===== config.mk =====
export PLATFORM = asap7
export DESIGN_NAME = mc_controller_flat
export DESIGN_NICKNAME = d
export VERILOG_FILES = /design/src/rtl/mc_pkg.sv /design/src/rtl/mc_if.sv /design/src/rtl/mc_decoder.sv /design/src/rtl/mc_controller.sv /design/src/flat_wrapper.sv
export SDC_FILE = /design/constraint.sdc
export NUM_CORES = 1
export LEC_CHECK = 0
export ABC_AREA = 1
export ABC_CLOCK_PERIOD_IN_PS = 390
export BUFFER_PORTS_ARGS = -buffer_cell BUFx2_ASAP7_75t_R
export CORE_MARGIN = 0.5
export CORE_UTILIZATION = 40
export CORNER = TC
export CTS_BUF_LIST = BUFx16f_ASAP7_75t_R
export CTS_CLUSTER_SIZE = 16
export DETAILED_ROUTE_END_ITERATION = 8
export GPL_TIMING_DRIVEN = 0
export PLACE_DENSITY = 0.64
export SLEW_MARGIN = 20
export SYNTH_ARGS = -nofsm -noshare
export SYNTH_HDL_FRONTEND = slang
export SYNTH_SLANG_ARGS = --single-unit

===== constraint.sdc =====
# times in ps, capacitances in fF
create_clock -name clock -period 390 [get_ports clock]
set_input_delay 19.5 -clock clock [delete_from_list [all_inputs] [get_ports clock]]
set_output_delay 19.5 -clock clock [all_outputs]
set_load 0.5 [all_outputs]

===== src/rtl/mc_pkg.sv =====
// Shared types and constants for the multicycle control unit: FSM states,
// RV32I opcodes, ALU function codes and immediate-format helpers.
package mc_pkg;

  typedef enum logic [2:0] {
    FETCH  = 3'd0,
    DECODE = 3'd1,
    EXEC   = 3'd2,
    MEM    = 3'd3,
    TRAP   = 3'd4
  } state_e;

  typedef enum logic [2:0] {
    CL_ALU    = 3'd0,
    CL_BRANCH = 3'd1,
    CL_JAL    = 3'd2,
    CL_JALR   = 3'd3,
    CL_LOAD   = 3'd4,
    CL_STORE  = 3'd5
  } iclass_e;

  localparam logic [6:0] OP     = 7'b0110011;
  localparam logic [6:0] OP_IMM = 7'b0010011;
  localparam logic [6:0] LOAD   = 7'b0000011;
  localparam logic [6:0] STORE  = 7'b0100011;
  localparam logic [6:0] BRANCH = 7'b1100011;
  localparam logic [6:0] JAL    = 7'b1101111;
  localparam logic [6:0] JALR   = 7'b1100111;

  localparam logic [3:0] ALU_ADD  = 4'b0000;
  localparam logic [3:0] ALU_SUB  = 4'b1000;
  localparam logic [3:0] ALU_SLTU = 4'b0011;

  localparam logic [31:0] IR_NOP = 32'h0000_0013;

  function automatic logic [31:0] imm_itype(input logic [31:0] ir);
    return {{20{ir[31]}}, ir[31:20]};
  endfunction

  function automatic logic [31:0] imm_stype(input logic [31:0] ir);
    return {{20{ir[31]}}, ir[31:25], ir[11:7]};
  endfunction

  function automatic logic [31:0] imm_btype(input logic [31:0] ir);
    return {{19{ir[31]}}, ir[31], ir[7], ir[30:25], ir[11:8], 1'b0};
  endfunction

  function automatic logic [31:0] imm_jtype(input logic [31:0] ir);
    return {{11{ir[31]}}, ir[31], ir[19:12], ir[20], ir[30:21], 1'b0};
  endfunction

endpackage


===== src/rtl/mc_if.sv =====
// Bus between the control unit and its surroundings: instruction fetch,
// datapath controls/flags and data-memory strobes.
interface mc_if #(
  parameter int NBITS      = 8,
  parameter int NREGS      = 32,
  parameter int WIDTH_ALUF = 4
);
  localparam int RW = $clog2(NREGS);

  logic                  imem_req;
  logic [NBITS-1:0]      imem_addr;
  logic                  imem_valid;
  logic [31:0]           imem_rdata;
  logic [RW-1:0]         RS1;
  logic [RW-1:0]         RS2;
  logic [RW-1:0]         RD;
  logic [NBITS-1:0]      IMM;
  logic [WIDTH_ALUF-1:0] ALUControl;
  logic                  ALUSrc;
  logic                  MemtoReg;
  logic                  RegWrite;
  logic                  link;
  logic [NBITS-1:0]      pclink;
  logic                  Zero;
  logic                  Neg;
  logic                  Carry;
  logic [NBITS-1:0]      PCReg;
  logic                  MemRead;
  logic                  MemWrite;
  logic                  mem_ready;
  logic                  halt;

  modport master (
    output imem_req, imem_addr, RS1, RS2, RD, IMM, ALUControl, ALUSrc,
           MemtoReg, RegWrite, link, pclink, MemRead, MemWrite, halt,
    input  imem_valid, imem_rdata, Zero, Neg, Carry, PCReg, mem_ready
  );

  modport slave (
    input  imem_req, imem_addr, RS1, RS2, RD, IMM, ALUControl, ALUSrc,
           MemtoReg, RegWrite, link, pclink, MemRead, MemWrite, halt,
    output imem_valid, imem_rdata, Zero, Neg, Carry, PCReg, mem_ready
  );
endinterface


===== src/rtl/mc_decoder.sv =====
// Purely combinational decode of the instruction register into register
// indices, truncated immediate, ALU function, instruction class and illegal flag.
module mc_decoder
  import mc_pkg::*;
#(
  parameter int NBITS      = 8,
  parameter int NREGS      = 32,
  parameter int WIDTH_ALUF = 4
) (
  input  logic [31:0]              ir_i,
  output logic [$clog2(NREGS)-1:0] rs1_o,
  output logic [$clog2(NREGS)-1:0] rs2_o,
  output logic [$clog2(NREGS)-1:0] rd_o,
  output logic [NBITS-1:0]         imm_o,
  output logic [WIDTH_ALUF-1:0]    alu_ctrl_o,
  output logic                     alu_src_o,
  output iclass_e                  iclass_o,
  output logic                     bne_o,
  output logic                     illegal_o
);
  localparam int RW = $clog2(NREGS);

  logic [6:0]  opcode_s;
  logic [2:0]  funct3_s;
  logic [6:0]  funct7_s;
  logic [31:0] imm_full_s;
  logic [3:0]  alu_s;
  logic        alu_src_s;
  iclass_e     iclass_s;
  logic        illegal_s;
  logic        unused_s;

  assign opcode_s = ir_i[6:0];
  assign funct3_s = ir_i[14:12];
  assign funct7_s = ir_i[31:25];
  assign rs1_o    = ir_i[15 +: RW];
  assign rs2_o    = ir_i[20 +: RW];
  assign rd_o     = ir_i[7 +: RW];

  // Opcode/funct decode; anything outside the supported subset is illegal
  always_comb begin
    imm_full_s = 32'd0;
    alu_s      = ALU_ADD;
    alu_src_s  = 1'b0;
    iclass_s   = CL_ALU;
    illegal_s  = 1'b0;
    case (opcode_s)
      OP: begin
        case ({funct7_s, funct3_s})
          {7'b0000000, 3'b000}: alu_s = ALU_ADD;
          {7'b0100000, 3'b000}: alu_s = ALU_SUB;
          {7'b0000000, 3'b011}: alu_s = ALU_SLTU;
          default:              illegal_s = 1'b1;
        endcase
      end
      OP_IMM: begin
        alu_src_s  = 1'b1;
        imm_full_s = imm_itype(ir_i);
        case (funct3_s)
          3'b000:  alu_s = ALU_ADD;
          3'b011:  alu_s = ALU_SLTU;
          default: illegal_s = 1'b1;
        endcase
      end
      LOAD: begin
        iclass_s   = CL_LOAD;
        alu_src_s  = 1'b1;
        imm_full_s = imm_itype(ir_i);
        illegal_s  = (funct3_s != 3'b010);
      end
      STORE: begin
        iclass_s   = CL_STORE;
        alu_src_s  = 1'b1;
        imm_full_s = imm_stype(ir_i);
        illegal_s  = (funct3_s != 3'b010);
      end
      BRANCH: begin
        iclass_s   = CL_BRANCH;
        alu_s      = ALU_SUB;
        imm_full_s = imm_btype(ir_i);
        illegal_s  = (funct3_s[2:1] != 2'b00);
      end
      JAL: begin
        iclass_s   = CL_JAL;
        imm_full_s = imm_jtype(ir_i);
      end
      JALR: begin
        iclass_s   = CL_JALR;
        alu_src_s  = 1'b1;
        imm_full_s = imm_itype(ir_i);
        illegal_s  = (funct3_s != 3'b000);
      end
      default: illegal_s = 1'b1;
    endcase
  end

  assign imm_o      = imm_full_s[NBITS-1:0];
  assign alu_ctrl_o = WIDTH_ALUF'(alu_s);
  assign alu_src_o  = alu_src_s;
  assign iclass_o   = iclass_s;
  assign bne_o      = funct3_s[0];
  assign illegal_o  = illegal_s;
  // Immediate bits above the datapath width are intentionally dropped
  assign unused_s   = ^imm_full_s[31:NBITS];

endmodule


===== src/rtl/mc_controller.sv =====
// Multicycle control unit: owns PC and IR, sequences fetch/decode/execute/
// memory, resolves branches and jumps, and traps on illegal instructions.
module mc_controller
  import mc_pkg::*;
#(
  parameter int NBITS      = 8,
  parameter int NREGS      = 32,
  parameter int WIDTH_ALUF = 4
) (
  input logic  clock,
  input logic  reset,
  mc_if.master bus
);
  localparam int               RW      = $clog2(NREGS);
  localparam logic [NBITS-1:0] PC_STEP = NBITS'(4);

  state_e           state_q, state_d;
  logic [NBITS-1:0] pc_q, pc_d;
  logic [31:0]      ir_q, ir_d;
  logic             live_q;

  logic [RW-1:0]         rs1_s, rs2_s, rd_s;
  logic [NBITS-1:0]      imm_s;
  logic [WIDTH_ALUF-1:0] alu_ctrl_s;
  logic                  alu_src_s;
  iclass_e               iclass_s;
  logic                  bne_s;
  logic                  illegal_s;

  logic [NBITS-1:0] pc_seq_s, pc_rel_s, jalr_sum_s, jalr_tgt_s;
  logic             taken_s, is_load_s, is_store_s;
  logic             req_s, reg_write_s, link_s, mem_read_s, mem_write_s;
  logic             mem_to_reg_s, halt_s, unused_s;

  mc_decoder #(
    .NBITS      (NBITS),
    .NREGS      (NREGS),
    .WIDTH_ALUF (WIDTH_ALUF)
  ) u_decoder (
    .ir_i       (ir_q),
    .rs1_o      (rs1_s),
    .rs2_o      (rs2_s),
    .rd_o       (rd_s),
    .imm_o      (imm_s),
    .alu_ctrl_o (alu_ctrl_s),
    .alu_src_o  (alu_src_s),
    .iclass_o   (iclass_s),
    .bne_o      (bne_s),
    .illegal_o  (illegal_s)
  );

  assign pc_seq_s   = pc_q + PC_STEP;
  assign pc_rel_s   = pc_q + imm_s;
  assign jalr_sum_s = bus.PCReg + imm_s;
  assign jalr_tgt_s = {jalr_sum_s[NBITS-1:1], 1'b0};
  assign taken_s    = bus.Zero ^ bne_s;
  assign is_load_s  = (iclass_s == CL_LOAD);
  assign is_store_s = (iclass_s == CL_STORE);

  // State, PC and IR registers; live_q keeps the fetch request low until the first edge after reset
  always_ff @(posedge clock or negedge reset) begin
    if (!reset) begin
      state_q <= FETCH;
      pc_q    <= {NBITS{1'b0}};
      ir_q    <= IR_NOP;
      live_q  <= 1'b0;
    end else begin
      state_q <= state_d;
      pc_q    <= pc_d;
      ir_q    <= ir_d;
      live_q  <= 1'b1;
    end
  end

  // Next-state, PC update and per-state strobes
  always_comb begin
    state_d      = state_q;
    pc_d         = pc_q;
    ir_d         = ir_q;
    req_s        = 1'b0;
    reg_write_s  = 1'b0;
    link_s       = 1'b0;
    mem_read_s   = 1'b0;
    mem_write_s  = 1'b0;
    mem_to_reg_s = 1'b0;
    halt_s       = 1'b0;
    case (state_q)
      FETCH: begin
        req_s = live_q;
        if (live_q && bus.imem_valid) begin
          ir_d    = bus.imem_rdata;
          state_d = DECODE;
        end else begin
          state_d = FETCH;
        end
      end
      DECODE: state_d = illegal_s ? TRAP : EXEC;
      EXEC: begin
        state_d = FETCH;
        case (iclass_s)
          CL_ALU: begin
            reg_write_s = 1'b1;
            pc_d        = pc_seq_s;
          end
          CL_BRANCH: pc_d = taken_s ? pc_rel_s : pc_seq_s;
          CL_JAL: begin
            link_s      = 1'b1;
            reg_write_s = 1'b1;
            pc_d        = pc_rel_s;
          end
          CL_JALR: begin
            link_s      = 1'b1;
            reg_write_s = 1'b1;
            pc_d        = jalr_tgt_s;
          end
          CL_LOAD, CL_STORE: state_d = MEM;
          default: state_d = TRAP;
        endcase
      end
      MEM: begin
        mem_read_s  = is_load_s;
        mem_write_s = is_store_s;
        if (bus.mem_ready) begin
          reg_write_s  = is_load_s;
          mem_to_reg_s = is_load_s;
          pc_d         = pc_seq_s;
          state_d      = FETCH;
        end else begin
          state_d = MEM;
        end
      end
      TRAP: begin
        halt_s  = 1'b1;
        state_d = TRAP;
      end
      default: state_d = TRAP;
    endcase
  end

  assign bus.imem_req   = req_s;
  assign bus.imem_addr  = pc_q;
  assign bus.RS1        = rs1_s;
  assign bus.RS2        = rs2_s;
  assign bus.RD         = rd_s;
  assign bus.IMM        = imm_s;
  assign bus.ALUControl = alu_ctrl_s;
  assign bus.ALUSrc     = alu_src_s;
  assign bus.MemtoReg   = mem_to_reg_s;
  assign bus.RegWrite   = reg_write_s;
  assign bus.link       = link_s;
  assign bus.pclink     = pc_seq_s;
  assign bus.MemRead    = mem_read_s;
  assign bus.MemWrite   = mem_write_s;
  assign bus.halt       = halt_s;
  // Negative/carry flags are not needed by the supported branch subset
  assign unused_s       = bus.Neg ^ bus.Carry;

endmodule


===== src/flat_wrapper.sv =====
// flat-port wrapper written by rule: the top's interface ports become plain ports
module mc_controller_flat import mc_pkg::*;
#(
  parameter int NBITS      = 8,
  parameter int NREGS      = 32,
  parameter int WIDTH_ALUF = 4
)
  (clock, reset, bus_imem_req, bus_imem_addr, bus_RS1, bus_RS2, bus_RD, bus_IMM, bus_ALUControl, bus_ALUSrc, bus_MemtoReg, bus_RegWrite, bus_link, bus_pclink, bus_MemRead, bus_MemWrite, bus_halt, bus_imem_valid, bus_imem_rdata, bus_Zero, bus_Neg, bus_Carry, bus_PCReg, bus_mem_ready);
  mc_if #(.NBITS(NBITS), .NREGS(NREGS), .WIDTH_ALUF(WIDTH_ALUF)) bus_i ();
  input logic clock;
  input logic reset;
  output wire logic [$bits(bus_i.imem_req)-1:0] bus_imem_req;
  output wire logic [$bits(bus_i.imem_addr)-1:0] bus_imem_addr;
  output wire logic [$bits(bus_i.RS1)-1:0] bus_RS1;
  output wire logic [$bits(bus_i.RS2)-1:0] bus_RS2;
  output wire logic [$bits(bus_i.RD)-1:0] bus_RD;
  output wire logic [$bits(bus_i.IMM)-1:0] bus_IMM;
  output wire logic [$bits(bus_i.ALUControl)-1:0] bus_ALUControl;
  output wire logic [$bits(bus_i.ALUSrc)-1:0] bus_ALUSrc;
  output wire logic [$bits(bus_i.MemtoReg)-1:0] bus_MemtoReg;
  output wire logic [$bits(bus_i.RegWrite)-1:0] bus_RegWrite;
  output wire logic [$bits(bus_i.link)-1:0] bus_link;
  output wire logic [$bits(bus_i.pclink)-1:0] bus_pclink;
  output wire logic [$bits(bus_i.MemRead)-1:0] bus_MemRead;
  output wire logic [$bits(bus_i.MemWrite)-1:0] bus_MemWrite;
  output wire logic [$bits(bus_i.halt)-1:0] bus_halt;
  input wire logic [$bits(bus_i.imem_valid)-1:0] bus_imem_valid;
  input wire logic [$bits(bus_i.imem_rdata)-1:0] bus_imem_rdata;
  input wire logic [$bits(bus_i.Zero)-1:0] bus_Zero;
  input wire logic [$bits(bus_i.Neg)-1:0] bus_Neg;
  input wire logic [$bits(bus_i.Carry)-1:0] bus_Carry;
  input wire logic [$bits(bus_i.PCReg)-1:0] bus_PCReg;
  input wire logic [$bits(bus_i.mem_ready)-1:0] bus_mem_ready;
  assign bus_imem_req = bus_i.imem_req;
  assign bus_imem_addr = bus_i.imem_addr;
  assign bus_RS1 = bus_i.RS1;
  assign bus_RS2 = bus_i.RS2;
  assign bus_RD = bus_i.RD;
  assign bus_IMM = bus_i.IMM;
  assign bus_ALUControl = bus_i.ALUControl;
  assign bus_ALUSrc = bus_i.ALUSrc;
  assign bus_MemtoReg = bus_i.MemtoReg;
  assign bus_RegWrite = bus_i.RegWrite;
  assign bus_link = bus_i.link;
  assign bus_pclink = bus_i.pclink;
  assign bus_MemRead = bus_i.MemRead;
  assign bus_MemWrite = bus_i.MemWrite;
  assign bus_halt = bus_i.halt;
  assign bus_i.imem_valid = bus_imem_valid;
  assign bus_i.imem_rdata = bus_imem_rdata;
  assign bus_i.Zero = bus_Zero;
  assign bus_i.Neg = bus_Neg;
  assign bus_i.Carry = bus_Carry;
  assign bus_i.PCReg = bus_PCReg;
  assign bus_i.mem_ready = bus_mem_ready;
  mc_controller #(.NBITS(NBITS), .NREGS(NREGS), .WIDTH_ALUF(WIDTH_ALUF)) u_core (.clock(clock), .reset(reset), .bus(bus_i));
endmodule

# After elaboration in Yosys (flattened, before gate mapping)
# Cells that the tools add are included.
[totals]
regBits = 44
latchBits = 0
ram_bits = 0
romBits = 0
output_inout_bits = 51
word_cells = 77
n_memories = 0
[op_classes]
add_sub_neg = 3
n_mul = 0
div_mod_pow = 0
n_lt_le_gt_ge = 0
n_eq_ne = 22
shifts = 0
n_mux = 28
bitwise_logic = 1
reduce_logical = 19
[ops]
columns = ["operator", "count"]
rows = [
  ["$pmux W8 S4", 2],
  ["$eq A7 B7 Y1 const B", 3],
  ["$add A8 B8 Y8", 2],
  ["$mux W8", 2],
  ["$pmux W8 S2", 1],
  ["$eq A3 B2 Y1 const B", 5],
  ["$pmux W3 S5", 1],
  ["$eq A7 B6 Y1 const B", 2],
  ["$mux W1", 13],
  ["$pmux W3 S4", 1],
  ["$pmux W4 S3", 1],
  ["$eq A10 B2 Y1 const B", 1],
  ["$eq A10 B9 Y1 const B", 1],
  ["$logic_not A10 Y1", 1],
  ["$eq A3 B3 Y1 const B", 3],
  ["$logic_not A3 Y1", 3],
  ["$reduce_or A3 Y1", 3],
  ["$add A8 B3 Y8 const B", 1],
  ["$pmux W4 S2", 1],
  ["$reduce_or A2 Y1", 4],
  ["$reduce_or A4 Y1", 2],
  ["$eq A7 B2 Y1 const B", 1],
  ["$eq A7 B5 Y1 const B", 1],
  ["$eq A3 B1 Y1 const B", 2],
  ["14 further kinds", 16],
]

# Longest topological paths before layout
# Gate-level depths: netlist of the first run.
[depth]
word_depth = 7
depth_mapped = 21

# Hierarchy
# A second synthesis of the first run with hierarchy kept.
[hier_totals]
cells_unflattened = 505
area_unflattened_um2 = 58.568
[modules_own_cells]
columns = ["module", "instances", "cells_per_inst", "area_each_um2", "seq_area_each_um2"]
rows = [
  ["mc_controller", 1, 394, 47.516, 16.680],
  ["mc_decoder", 1, 111, 11.052, 0.000],
]

# Least setup slack after synthesis of the first run
# Ideal clock, no wire load.
[synth_timing]
path_kind = "register to register"
start = "register u_core.ir_q[6]"
end = "register u_core.pc_q[3] (netlist: u_core.bus.imem_addr[3])"
setup_ps = 28.3
t_arrival_ps = 426.3
path_slack_ps = -64.6
stages_incl_launch_ff = 16
n_path_buf = 0
path_cell_list = "DFFASRHQNx1 -> INVx2 -> NAND3x2 -> NOR2x2 -> NOR2x2 -> NAND2x1 -> NAND2x1 -> AND2x2 -> INVx1 -> NAND2x1 -> FAx1 -> FAx1 -> INVx1 -> AO21x1 -> OA211x2 -> AOI22x1"
[synth_via]
elab_chain_len = 7
word_cells_on_any_way = 20
cone_classes = "add/sub (2); eq/ne (10); mux (5); reduce/logical (3)"
[synth_lines]
columns = ["element", "line", "source"]
rows = [
  ["from (decl)", "mc_controller.sv:19", "logic [31:0] ir_q, ir_d;"],
  ["from (signal assigned)", "mc_controller.sv:70", "ir_q <= ir_d;"],
  ["$eq A7 B5 Y1 (tied with other cells)", "mc_decoder.sv:47", "case (opcode_s)"],
  ["$reduce_or A3 Y1 (no source line)", "n/a", ""],
  ["$pmux W8 S4 *", "mc_decoder.sv:47", ""],
  ["net bus_IMM[0]", "flat_wrapper.sv:17", "output wire logic [$bits(bus_i.IMM)-1:0] bus_IMM;"],
  ["$add A8 B8 Y8", "mc_controller.sv:53", "assign pc_rel_s = pc_q + imm_s;"],
  ["$mux W8", "mc_controller.sv:105", "CL_BRANCH: pc_d = taken_s ? pc_rel_s : pc_seq_s;"],
  ["$pmux W8 S4 *", "mc_controller.sv:100", "case (iclass_s)"],
  ["$pmux W8 S2 *", "mc_controller.sv:87", "case (state_q)"],
  ["to (signal assigned)", "mc_controller.sv:64", "pc_q <= {NBITS{1'b0}};"],
  ["to (signal assigned)", "mc_controller.sv:69", "pc_q <= pc_d;"],
  ["to (decl)", "mc_controller.sv:18", "logic [NBITS-1:0] pc_q, pc_d;"],
]
# The timed path passes the listed nets; every way through them passes the cells marked *.
# A chain may end at the register's enable or synchronous reset.

# Worst setup path after layout of the first run
[layout_timing]
start = "register u_core.ir_q[3]"
end = "register u_core.pc_q[3] (netlist: u_core.bus.imem_addr[3])"
[layout_via]
elab_chain_len = 7
word_cells_on_any_way = 20
cone_classes = "add/sub (2); eq/ne (10); mux (5); reduce/logical (3)"
[layout_lines]
columns = ["element", "line"]
rows = [
  ["$eq A7 B5 Y1 (tied with other cells)", "mc_decoder.sv:47"],
  ["$reduce_or A3 Y1 (no source line)", "n/a"],
  ["$pmux W8 S4", "mc_decoder.sv:47"],
  ["$add A8 B8 Y8", "mc_controller.sv:53"],
  ["$mux W8", "mc_controller.sv:105"],
  ["$pmux W8 S4", "mc_controller.sv:100"],
  ["$pmux W8 S2", "mc_controller.sv:87"],
]
# Several ways; a longest one is shown, not always the timed one.

==> results of run 1 <==
## metal layers
metal	routed length, um	up-vias	GRT usage
M1	-	1656	-
M2	428	2238	0.216
M3	590	237	0.207
M4	86	64	0.0228
M5	39	0	0.0224
M6	0	0	0
M7	0	-	0
## cell type report
cell class	count	area [sq um]
fill	721	57.7
multi-input combinational	276	29.4
sequential	44	16.7
timing repair buffer	118	9.00
inverter	79	3.65
tap	82	2.39
buffer	31	2.27
tie	46	2.01
clock buffer	5	1.60
clock inverter	3	0.277
## cell usage after synthesis (all sizes together)
cell type	instances	area share
AO22	1	0.0025
NAND3	7	0.027
NOR3	1	0.0031
AOI21	17	0.039
BUF	31	0.044
NOR2	35	0.064
AO21	43	0.073
OA21	16	0.032
AND5	2	0.0045
XNOR2	3	0.0093
FA	2	0.0079
OR2	2	0.0034
AND4	3	0.0059
TIELO	1	0.00085
AND3	41	0.070
OAI22	1	0.0028
XOR2	14	0.044
DFFASRHQN	44	0.32
OR3	4	0.0068
OA22	1	0.0028
AND2	15	0.025
AO32	2	0.0045
OA211	2	0.0045
MAJ	4	0.010
AOI22	3	0.0085
INV	79	0.069
TIEHI	1	0.00085
NAND2	36	0.063
OAI21	21	0.048
## flip-flops by register name, indices dropped and copies added (netlist names)
signal / count
u_core.bus.imem_addr: 8
u_core.state_q: 3
u_core.live_q: 1
u_core.ir_q: 32
## timing repair
action / 4_1_cts / 5_1_grt
gates cloned: 0 / 0
hold buffers: 0 / 2
hold endpoints to repair: 0 / 2
setup buffers: 22 / 1
pin swaps: 21 / 5
setup endpoints to repair: 8 / 8
resized for setup: 7 / 4
## cell families after synthesis
logic type | share of synthesized area
xor gates and xnor gates | 0.0530
and+or+nand+nor | 0.273
DFF | 0.324
adders and majority gates | 0.0181
other | 0.00170
buffers and inverters | 0.113
AOI/OAI and AO/OA | 0.217
## through the flow
stage	area, sq um	TNS (ps)	std cells	worst slack, ps
5_1_grt	67.3	-372	684	-73.6
2_1_floorplan	53.5	-283	476	-57.4
3_3_place_gp	62.7	-503	651	-94.9
6_report	67.3	-227	684	-49.9
3_5_place_dp	62.7	-525	651	-99.2
4_1_cts	67.0	-225	681	-50.8
## where the power goes
part           switching (mW)  total [mW]  internal [mW]
clock network          0.0588       0.152         0.0929
registers              0.0475       0.259          0.211
logic                   0.308       0.601          0.292
## path summary, 6_finish.rpt
path,start,to,depth (start not counted)
worst min-delay path,bus_imem_rdata[1],u_core.ir_q[1],2
worst max-delay path,u_core.ir_q[3],u_core.bus.imem_addr[3],17
worst min register to register,u_core.bus.imem_addr[4],u_core.bus.imem_addr[4],1
max in group asynchronous,reset,u_core.ir_q[0],1
min in group asynchronous,reset,u_core.ir_q[8],1
worst max register to register,u_core.ir_q[3],u_core.bus.imem_addr[3],17
==> metrics.md, run 1 <==
| Metric | Value |
|---|---|
| Drt first pass iters | `3` |
| Final count of hold timing violations | `0` |
| Slowest stage delay, CP | `70 ps` |
| Total number of H-tree levels | `2` |
| Commonest non-fill, non-tap cell in the layout | `BUFx2` |
| 1st-iter DRT viols | `67` |
| TritonCTS buffer count | `5` |
| Slew Viols, Final | `0` |
| Setup violators final | `6` |
| I/O Buffers | `93` |
| Clk Tree Root Cell | `BUFx16f` |
| Hold/Removal Path Class | `primary input to flip-flop` |
| Post-Syn Area per Cell | `0.119 sq um` |
| Slew of the pin with the lowest slew margin | `225 ps` |
| Sequential element share of the synthesized area | `0.324` |
| Slowest library cell on the worst path | `DFFASRHQNx1` |
| R2R setup slack | `-50 ps` |
| Initial Util | `0.412` |
| First-pass GRT wire length | `1870 um` |
| Arrival @ worst endpoint | `461 ps` |
| Routability cong. | `0.545` |
| Commonest cells after routing, fill and taps aside | `BUFx2 (125), INVx1 (66), TIEHIx1 (45)` |
| CP Class | `flip-flop to flip-flop` |
| Pin count of the biggest net entering global routing | `45` |
| Total gr overflow | `0` |
| Crit path buf inv count | `4` |
| FMAX | `2270 MHz` |
| Static Leak | `55.2 nW` |
| Yosys cell types | `34` |
| Synthesized cell area | `51.5 sq um` |
| Post-DP HPWL | `923 um` |
| Worst Clk Skew | `3.55 ps` |
| Vias in the first global route | `4071` |
| Slew headroom | `0.297` |
| ANT cells | `0` |
| Core Region | `125 sq um` |
| CTS tree | `done` |
| Die Wd | `12.3 um` |
| Fin nets | `650` |
| WL per Instance | `1.67 um` |
| Die ar. | `152 sq um` |
| # rows | `41` |
| Yosys reg bits | `44` |
| Core Util, Final | `0.538` |
| Clock Latency Late Sink | `43 ps` |
| Status | `complete, but fails checks` |
| Final period util | `1.13` |
| Critical path endpoint category | `flip-flop` |
| PD cells | `15000 nW/um^2` |
| Top Ports | `98` |
| Worst-path clk slew | `12 ps` |
| Total power | `1.01 mW` |
| ANT nets after route | `0` |
| Failing checks | `negative setup slack` |
| Proportion of layout cells with a drive suffix above 1 | `0.404` |
| Post-route DRC | `0` |
| Critical path cell sequence | `INVx2, NOR2x1, NAND2x1, NOR2x2, NOR2x2, NAND2x2, NAND2x1, AND2x2, INVx2, NAND2x1, FAx1, BUFx3, FAx1, INVx1, AO21x1, OA211x2, AOI22x1` |
| Max-cap violations | `0` |
| Via count | `4195` |
| Post-Route WL | `1140 um` |
| WP data required | `411 ps` |
| DR vias/cell | `6.13` |
| Startpoint Class | `flip-flop` |
| Top delay family on crit path | `simple AND/OR/NAND/NOR gates` |
| Setup ws final | `-49.9 ps` |
| Final min period | `440 ps` |
| Maximum fanout along the worst path | `4` |
| CTS Sinks | `44` |
| RSZ-0062 raised after global routing | `true` |
| Worst vdd ir | `6080 uV` |
| Height of the die | `12.3 um` |
| CTS max path bufs | `2` |
| Syn-to-layout area delta | `30.6%` |
| Gr usage total | `0.0962` |
| Worst hold margin | `1.67 ps` |
| Critical Path Most Common Cell | `NAND2x1` |
| Synth warn | `1` |
| Syn Inst Count | `432` |
Note: power is estimated with default switching activity, not from simulation.
==> inputs of run 2 (changes only) <==
--- a/config.mk
+++ b/config.mk
@@ -12,11 +12,13 @@
 export CORE_UTILIZATION = 40
 export CORNER = TC
 export CTS_BUF_LIST = BUFx16f_ASAP7_75t_R
-export CTS_CLUSTER_SIZE = 16
+export CTS_CLUSTER_SIZE = 14
 export DETAILED_ROUTE_END_ITERATION = 8
 export GPL_TIMING_DRIVEN = 0
-export PLACE_DENSITY = 0.64
+export PLACE_DENSITY = 0.63
 export SLEW_MARGIN = 20
 export SYNTH_ARGS = -nofsm -noshare
 export SYNTH_HDL_FRONTEND = slang
+export SYNTH_HIERARCHICAL = 1
+export SYNTH_MINIMUM_KEEP_SIZE = 0
 export SYNTH_SLANG_ARGS = --single-unit
==> constraint.sdc (replaced) <==
# times in ps, capacitances in fF
create_clock -name clock -period 390 [get_ports clock]
set_input_delay 58.5 -clock clock [delete_from_list [all_inputs] [get_ports clock]]
set_output_delay 58.5 -clock clock [all_outputs]
set_load 0.5 [all_outputs]
==> run 2 against run 1 <==
  * Largest power group unchanged
  * The run still ends with negative setup slack unresolved
  * Sequential cell count unchanged
  * Critical path type unchanged
  * Final cell count increased by 14%
  * Synthesized cell count increased by 17%
  * Largest cell class unchanged
  * Clock skew decreased by 0.61 ps
  * Worst hold slack improved by 49 ps
==> metrics.md, run 2 <==
| Metric | Value |
|---|---|
| Largest family of logic cells by synthesized area | `simple AND/OR/NAND/NOR gates (unchanged)` |
| Die Wd | `13.1 um (was 12.3 um)` |
| CTS Sinks | `44 (unchanged)` |
| Worst vdd ir | `4060 uV (was 6080 uV)` |
| Total number of H-tree levels | `2 (unchanged)` |
| Syn-to-layout area delta | `29.8% (was 30.6%)` |
| Most frequent cell after synthesis | `INVx1 (unchanged)` |
| Most flop-heavy register | `u_core/ir_q (was u_core.ir_q)` |
| Post-Layout Cell Count | `782 (was 684)` |
| Commonest non-fill, non-tap cell in the layout | `BUFx2 (unchanged)` |
| Failing checks | `negative setup slack (unchanged)` |
| Total gr overflow | `0 (unchanged)` |
| Gr usage total | `0.0917 (was 0.0962)` |
| Slowest stage delay, CP | `59 ps (was 70 ps)` |
| Max reg flops | `32 (unchanged)` |
| Status | `complete, but fails checks (unchanged)` |
| Routability cong. | `0.554 (was 0.545)` |
| TritonCTS buffer count | `5 (unchanged)` |
| ANT cells | `0 (unchanged)` |
| Sequential element share of the synthesized area | `0.285 (was 0.324)` |
| Via count | `4664 (was 4195)` |
| Top Ports | `98 (unchanged)` |
| Pin count of the biggest net entering global routing | `45 (unchanged)` |
| # rows | `44 (was 41)` |
| Maximum fanout along the worst path | `5 (was 4)` |
| M3 WL | `634 um (was 590 um)` |
| Syn Inst Count | `505 (was 432)` |
| CTS max path bufs | `2 (unchanged)` |
| Post-synth top flop | `DFFASRHQNx1 (unchanged)` |
| Startpoint Class | `flip-flop (unchanged)` |
| R2R setup slack | `-30 ps (was -50 ps)` |
| Worst Clk Skew | `2.95 ps (was 3.55 ps)` |
| Drt first pass iters | `3 (unchanged)` |
| WL per Instance | `1.59 um (was 1.67 um)` |
| WP data required | `412 ps (was 411 ps)` |
| Static Leak | `68.7 nW (was 55.2 nW)` |
| Height of the die | `13.1 um (was 12.3 um)` |
| Worst setup path endpoint | `u_core/bus.imem_addr[7] (was u_core.bus.imem_addr[3])` |
| CP Depth | `18 (was 17)` |
| Synth warn | `34 (was 1)` |
| Post-synthesis async set-or-reset flop share | `1.00 (unchanged)` |
| Post-synthesis xor/xnor area fraction | `0.0329 (was 0.0530)` |
| Commonest cells post-synth | `INVx1 (90), NAND2x1 (46), AO21x1 (44), DFFASRHQNx1 (44), NOR2x1 (41) (was INVx1 (72), DFFASRHQNx1 (44), AO21x1 (43))` |
| Critical Path Most Common Cell | `NAND2x2 (was NAND2x1)` |
| FMAX | `2380 MHz (was 2270 MHz)` |
| Reg-to-Reg Start | `u_core/ir_q[2] (was u_core.ir_q[3])` |
| Complex-gate fraction of the synthesized area | `0.215 (was 0.217)` |
| Cell taking the most area after synthesis | `DFFASRHQNx1 (unchanged)` |
| Setup violators final | `6 (unchanged)` |
| M4 routed WL | `97 um (was 86 um)` |
| Post-DP HPWL | `1000 um (was 923 um)` |
| CP startpoint | `u_core/ir_q[2] (was u_core.ir_q[3])` |
| Post-Syn Area per Cell | `0.116 sq um (was 0.119 sq um)` |
| Die ar. | `172 sq um (was 152 sq um)` |
| R2r endpoint | `u_core/bus.imem_addr[7] (was u_core.bus.imem_addr[3])` |
| Clk Tree Root Cell | `BUFx16f (unchanged)` |
| Critical path cell sequence | `INVx2, INVx4, NAND2x2, NOR2x2, NAND2x2, NAND2x2, OAI21x1, NAND2x2, NAND2x2, FAx1, FAx1, INVx1, BUFx3, NAND3x1, NAND3x1, AOI21x1, OAI21x1, AOI21x1 (was INVx2, NOR2x1, NAND2x1, NOR2x2, NOR2x2, NAND2x2, NAND2x1, AND2x2, INVx2, NAND2x1, FAx1, BUFx3, FAx1, INVx1, AO21x1, OA211x2, AOI22x1)` |
| Final min period | `420 ps (was 440 ps)` |
| Yosys cell types | `38 (was 34)` |
| Slew Viols, Final | `0 (unchanged)` |
| Inst Count DP | `731 (was 651)` |
| Vias in the first global route | `4412 (was 4071)` |
| Core Region | `143 sq um (was 125 sq um)` |
| Synth area leaders | `DFFASRHQNx1 (28%), NAND2x1 (6.9%), INVx1 (6.7%), AO21x1 (6.6%), NOR2x1 (6.1%) (was DFFASRHQNx1 (32%), AO21x1 (7.3%), AND3x1 (7.0%), INVx1 (6.1%), NAND2x1 (5.8%))` |
| Slew of the pin with the lowest slew margin | `212 ps (was 225 ps)` |
| Final period util | `1.08 (was 1.13)` |
| Critical path endpoint category | `flip-flop (unchanged)` |
| Crit path buf inv count | `4 (unchanged)` |
| Proportion of layout cells with a drive suffix above 1 | `0.398 (was 0.404)` |
| Layout fillers | `816 (was 721)` |
| Slew headroom | `0.337 (was 0.297)` |
| Setup ws final | `-29.6 ps (was -49.9 ps)` |
| Post-Route WL | `1240 um (was 1140 um)` |
| Synthesized cell area | `58.6 sq um (was 51.5 sq um)` |
| Post-synth top area share | `0.285 (was 0.324)` |
| Hold/Removal Path Class | `primary input to flip-flop (unchanged)` |
| Post-route DRC | `0 (unchanged)` |
| PD cells | `10600 nW/um^2 (was 15000 nW/um^2)` |
| Adder-Cell Fraction of Synth Area | `0.0105 (was 0.0181)` |
| Max-cap violations | `0 (unchanged)` |
| Clock Latency Late Sink | `41 ps (was 43 ps)` |
| DR vias/cell | `5.96 (was 6.13)` |
| Area of the multi-input gates | `33.9 sq um (was 29.4 sq um)` |
| CP Class | `flip-flop to flip-flop (unchanged)` |
| 1st-iter DRT viols | `46 (was 67)` |
| Post-Place Setup Slack | `-113 ps (was -99.2 ps)` |
| M2 WL | `474 um (was 428 um)` |
| Storage element area | `16.7 sq um (unchanged)` |
| ANT nets after route | `0 (unchanged)` |
| Slowest library cell on the worst path | `DFFASRHQNx1 (unchanged)` |
| Worst-path clk slew | `12 ps (about the same)` |
| Fin nets | `743 (was 650)` |
| CTS tree | `done (unchanged)` |
| Commonest cells after routing, fill and taps aside | `BUFx2 (124), INVx1 (81), TIEHIx1 (45) (was BUFx2 (125), INVx1 (66), TIEHIx1 (45))` |
| Arrival @ worst endpoint | `441 ps (was 461 ps)` |
| R2R depth | `18 (was 17)` |
| First-pass GRT wire length | `1980 um (was 1870 um)` |
| I/O Buffers | `94 (was 93)` |
| Yosys reg bits | `44 (unchanged)` |
| Top delay family on crit path | `simple AND/OR/NAND/NOR gates (unchanged)` |
| Final count of hold timing violations | `0 (unchanged)` |
| Initial Util | `0.409 (was 0.412)` |
| Total power | `0.806 mW (was 1.01 mW)` |
| Post-synthesis simple-gate area fraction | `0.316 (was 0.273)` |
| RSZ-0062 raised after global routing | `true (unchanged)` |
[run 2: through the flow]
stage                     hold WS [ps]  instance area [sq um]  setup TNS [ps]  utilization
after floorplan                   31.8                   60.6            -319            -
after global placement            60.6                   70.0            -534        0.490
after detailed placement          62.0                   70.0            -552        0.490
after CTS                         49.7                   74.8            -157        0.523
after global routing              50.0                   76.0            -263        0.531
final                             50.5                   76.0            -157        0.531
[run 2: tightest hold or removal path: cells and delay by family]
| family | cells | cell delay, ps |
|---|---|---|
| compound gates | 1 | 17 |
| buf+inv | 1 | 15 |
| simple gates | 1 | 15 |
[run 2: report_power, final]
| part | total [mW] | switching, mW | leakage, nW | internal (mW) |
|---|---|---|---|---|
| sequential | 0.217 | 0.0202 | 7.39 | 0.197 |
| clock | 0.143 | 0.0526 | 2.71 | 0.0906 |
| combinational | 0.445 | 0.248 | 58.6 | 0.197 |
| total | 0.806 | 0.321 | 68.7 | 0.485 |
[run 2: kinds of logic (layout without fill, tap and decap cells)]
group / after synthesis / count (layout)
and+or+nand+nor: 180 / 180
adders and majority gates: 3 / 3
AOI/OAI and AO/OA: 118 / 118
xor gates and xnor gates: 12 / 12
DFF: 44 / 44
buffers and inverters: 146 / 291
other: 2 / 46
[run 2: worst min path at each step]
stage	start	to	slack, ps	cells after the start
final	bus_imem_rdata[4]	u_core/ir_q[4]	51	3
after global routing	bus_imem_rdata[6]	u_core/ir_q[6]	50	3
after CTS	bus_imem_rdata[4]	u_core/ir_q[4]	50	3
after detailed placement	u_core/bus.imem_addr[0]	u_core/bus.imem_addr[0]	62	1
after global placement	u_core/bus.imem_addr[0]	u_core/bus.imem_addr[0]	61	1
after floorplan	reset	u_core/ir_q[0]	32	0
[run 2: metal layers]
| metal | up-vias | track usage | share of wire |
|---|---|---|---|
| M5 | 0 | 0.0197 | 0.027 |
| M1 | 1879 | - | - |
| M2 | 2482 | 0.209 | 0.38 |
| M3 | 246 | 0.191 | 0.51 |
| M4 | 57 | 0.0241 | 0.078 |
| M6 | 0 | 0 | 0 |
| M7 | - | 0 | 0 |
[run 2: timing repair]
| item | 4_1_cts | 5_1_grt |
|---|---|---|
| gates cloned | 0 | 0 |
| endpoints found under the setup margin | 11 | 10 |
| endpoints found under the hold margin | 0 | 0 |
| pin swaps | 25 | 18 |
| setup buffers | 30 | 13 |
| resized for setup | 8 | 3 |
| hold buffers | 0 | 0 |
[run 2: area by class of cell]
class                   count  area share
repair buffers            137       0.141
well taps                  88      0.0338
inverters                 112      0.0742
plain buffers              34      0.0359
clock buffers               5      0.0211
multi-input cells         313       0.446
tie cells                  46      0.0265
clock inverters             3     0.00230
flip-flops and latches     44       0.219
==> inputs of run 3 (changes only) <==
--- a/config.mk
+++ b/config.mk
@@ -8,6 +8,7 @@
 export ABC_AREA = 1
 export ABC_CLOCK_PERIOD_IN_PS = 390
 export BUFFER_PORTS_ARGS = -buffer_cell BUFx2_ASAP7_75t_R
+export CORE_ASPECT_RATIO = 1.1
 export CORE_MARGIN = 0.5
 export CORE_UTILIZATION = 40
 export CORNER = TC
==> run 3 against run 2 <==
  * The run still ends with negative setup slack unresolved
  * Final cell count is 0.77% lower
  * Die area barely moved
  * Via count is 2.5% lower
  * Clock skew is 0.15 ps higher
  * Register-to-register slack lost 13 ps
  * Sequential power hardly changed
  * Critical path depth unchanged
  * Critical path type unchanged
  * Routed wire length shrank 0.65%
  * Critical endpoint is now u_core/bus.imem_addr[6]
==> metrics.md, run 3 (same netlist as run 2, synthesis figures left out) <==
| Metric | Value |
|---|---|
| R2R setup slack | `-43 ps (was -30 ps)` |
| Commonest non-fill, non-tap cell in the layout | `BUFx2 (unchanged)` |
| Post-Route WL | `1230 um (was 1240 um)` |
| Syn-to-layout area delta | `28.9% (was 29.8%)` |
| Total gr overflow | `0 (unchanged)` |
| Via count | `4549 (was 4664)` |
| CTS tree | `done (unchanged)` |
| CTS Sinks | `44 (unchanged)` |
| Hold/Removal Path Class | `primary input to flip-flop (unchanged)` |
| Layout fillers | `813 (was 816)` |
| Fin nets | `733 (was 743)` |
| Worst Clk Skew | `3.10 ps (was 2.95 ps)` |
| Final instance area | `75.5 sq um (was 76.0 sq um)` |
| Worst-path clk slew | `12 ps (about the same)` |
| CP Class | `flip-flop to flip-flop (unchanged)` |
| Critical Path Most Common Cell | `INVx2 (was NAND2x2)` |
| Drt first pass iters | `4 (was 3)` |
| CTS max path bufs | `2 (unchanged)` |
| CP Depth | `18 (unchanged)` |
| Critical path cell sequence | `INVx2, BUFx6f, NOR2x1, AND4x2, NOR3x2, OAI21x1, INVx2, FAx1, BUFx3, INVx2, OA21x2, INVx2, AOI21x1, NOR2x1, OAI21x1, AOI21x1, OAI21x1, AOI21x1 (was INVx2, INVx4, NAND2x2, NOR2x2, NAND2x2, NAND2x2, OAI21x1, NAND2x2, NAND2x2, FAx1, FAx1, INVx1, BUFx3, NAND3x1, NAND3x1, AOI21x1, OAI21x1, AOI21x1)` |
| Setup TNS | `-229 ps (was -157 ps)` |
| Slowest library cell on the worst path | `DFFASRHQNx1 (unchanged)` |
| First-pass GRT wire length | `1990 um (was 1980 um)` |
| Hold Crit Depth | `3 (unchanged)` |
| Die ar. | `172 sq um (about the same)` |
| DP Area | `70.2 sq um (was 70.0 sq um)` |
| Slew Viols, Final | `0 (unchanged)` |
| Setup ws final | `-42.9 ps (was -29.6 ps)` |
| Max reg flops | `32 (unchanged)` |
| Post-DP HPWL | `1020 um (was 1000 um)` |
| DR vias/cell | `5.86 (was 5.96)` |
| Total power | `0.804 mW (was 0.806 mW)` |
| Crit path buf inv count | `6 (was 4)` |
| R2R depth | `18 (unchanged)` |
| 1st-iter DRT viols | `47 (was 46)` |
| Post-route DRC | `0 (unchanged)` |
| CTS Hold Bufs | `0 (unchanged)` |
| Uppermost routed layer | `M5 (unchanged)` |
| Core Region | `142 sq um (was 143 sq um)` |
| I/O Buffers | `94 (unchanged)` |
| Area of the multi-input gates | `34.0 sq um (was 33.9 sq um)` |
| TritonCTS buffer count | `5 (unchanged)` |
| Final min period | `433 ps (was 420 ps)` |
| Total number of H-tree levels | `2 (unchanged)` |
| Post-Place Setup Slack | `-117 ps (was -113 ps)` |
| # rows | `46 (was 44)` |
| RSZ-0062 raised after global routing | `true (unchanged)` |
| Most flop-heavy register | `u_core/ir_q (unchanged)` |
| Top delay family on crit path | `compound AO/OA/AOI/OAI gates (was simple AND/OR/NAND/NOR gates)` |
| Gr usage total | `0.0905 (was 0.0917)` |
| Setup violators final | `7 (was 6)` |
| Final count of hold timing violations | `0 (unchanged)` |
| M3 WL | `663 um (was 634 um)` |
| Static Leak | `67.2 nW (was 68.7 nW)` |
| WL per Instance | `1.59 um (about the same)` |
| ANT nets after route | `0 (unchanged)` |
| Maximum fanout along the worst path | `3 (was 5)` |
| Arrival @ worst endpoint | `454 ps (was 441 ps)` |
| Routability cong. | `0.517 (was 0.554)` |
| Storage element area | `16.7 sq um (unchanged)` |
| R2r endpoint | `u_core/bus.imem_addr[6] (was u_core/bus.imem_addr[7])` |
| Status | `complete, but fails checks (unchanged)` |
| Hold Path Sink | `u_core/ir_q[5] (was u_core/ir_q[4])` |
| Slowest stage delay, CP | `59 ps (about the same)` |
| Post-Layout Cell Count | `776 (was 782)` |
| Hold path start | `bus_imem_rdata[5] (was bus_imem_rdata[4])` |
| Worst vdd ir | `3240 uV (was 4060 uV)` |
| Die Wd | `12.5 um (was 13.1 um)` |
| Failing checks | `negative setup slack (unchanged)` |
| Reg-to-Reg Start | `u_core/ir_q[3] (was u_core/ir_q[2])` |
| Proportion of layout cells with a drive suffix above 1 | `0.390 (was 0.398)` |
| ANT cells | `0 (unchanged)` |
| Core Util, Final | `0.531 (about the same)` |
| Pin count of the biggest net entering global routing | `45 (unchanged)` |
| Clock Latency Late Sink | `42 ps (was 41 ps)` |
| Height of the die | `13.7 um (was 13.1 um)` |
| Startpoint Class | `flip-flop (unchanged)` |
| Worst hold margin | `50.5 ps (about the same)` |
| Slew of the pin with the lowest slew margin | `203 ps (was 212 ps)` |
| FMAX | `2310 MHz (was 2380 MHz)` |
| Commonest cells after routing, fill and taps aside | `BUFx2 (125), INVx1 (81), TIEHIx1 (45) (was BUFx2 (124), INVx1 (81), TIEHIx1 (45))` |
| Top Ports | `98 (unchanged)` |
| Clk Tree Root Cell | `BUFx16f (unchanged)` |
| Final period util | `1.11 (was 1.08)` |
| Critical path endpoint category | `flip-flop (unchanged)` |
| M2 WL | `457 um (was 474 um)` |
| Inst Count DP | `735 (was 731)` |
| PD cells | `10700 nW/um^2 (was 10600 nW/um^2)` |
| Initial Util | `0.412 (was 0.409)` |
| Max-cap violations | `0 (unchanged)` |
| WP data required | `411 ps (was 412 ps)` |
| Slew headroom | `0.366 (was 0.337)` |
| M4 routed WL | `72 um (was 97 um)` |
| Vias in the first global route | `4499 (was 4412)` |
==> run 3: cell types whose count changed in the layout (fill, tap and decap cells not counted) <==
cell / change
BUFx3: -14
BUFx6f: +3
BUFx2: +1
INVx2: -1
NOR2x2: +1
INVx4: +1
NOR2x1: -1
==> run 3: how the worst max path moves through the flow <==
stage	end	slack [ps]	startpoint
2_1_floorplan	u_core/bus.imem_addr[5]	-77	u_core/ir_q[6]
5_1_grt	u_core/bus.imem_addr[7]	-59	u_core/ir_q[3]
4_1_cts	u_core/bus.imem_addr[7]	-49	u_core/ir_q[3]
3_5_place_dp	u_core/bus.imem_addr[5]	-117	u_core/ir_q[6]
3_3_place_gp	u_core/bus.imem_addr[5]	-111	u_core/ir_q[6]
6_report	u_core/bus.imem_addr[6]	-43	u_core/ir_q[3]
==> run 3: repair_timing <==
action | in CTS | in global routing
endpoints found under the setup margin | 11 | 7
hold endpoints to repair | 0 | 0
setup buffers | 22 | 11
resized for setup | 7 | 3
pin swaps | 26 | 22
==> run 3: cell type report <==
class                   instances  area share
multi-input cells             313       0.450
clock buffers                   5      0.0212
plain buffers                  34      0.0361
repair buffers                127       0.132
inverters                     112      0.0745
tie cells                      46      0.0266
clock inverters                 3     0.00290
well taps                      92      0.0355
flip-flops and latches         44       0.221
==> run 3: metal layers <==
layer / global-route usage / vias up
M7: 0 / -
M6: 0 / 0
M5: 0.0236 / 0
M4: 0.0162 / 60
M3: 0.196 / 196
M2: 0.201 / 2434
M1: - / 1859
==> run 3: worst min-delay path: cells and delay by family <==
kind | cells | cell delay, ps
and+or+nand+nor | 1 | 15
buffers and inverters | 1 | 15
AOI/OAI and AO/OA | 1 | 17
==> run 3: report_power, final <==
group	internal, mW	leakage (nW)	switching (mW)
Sequential	0.197	7.39	0.0205
Clock	0.0914	2.79	0.0547
Combinational	0.193	57.1	0.248
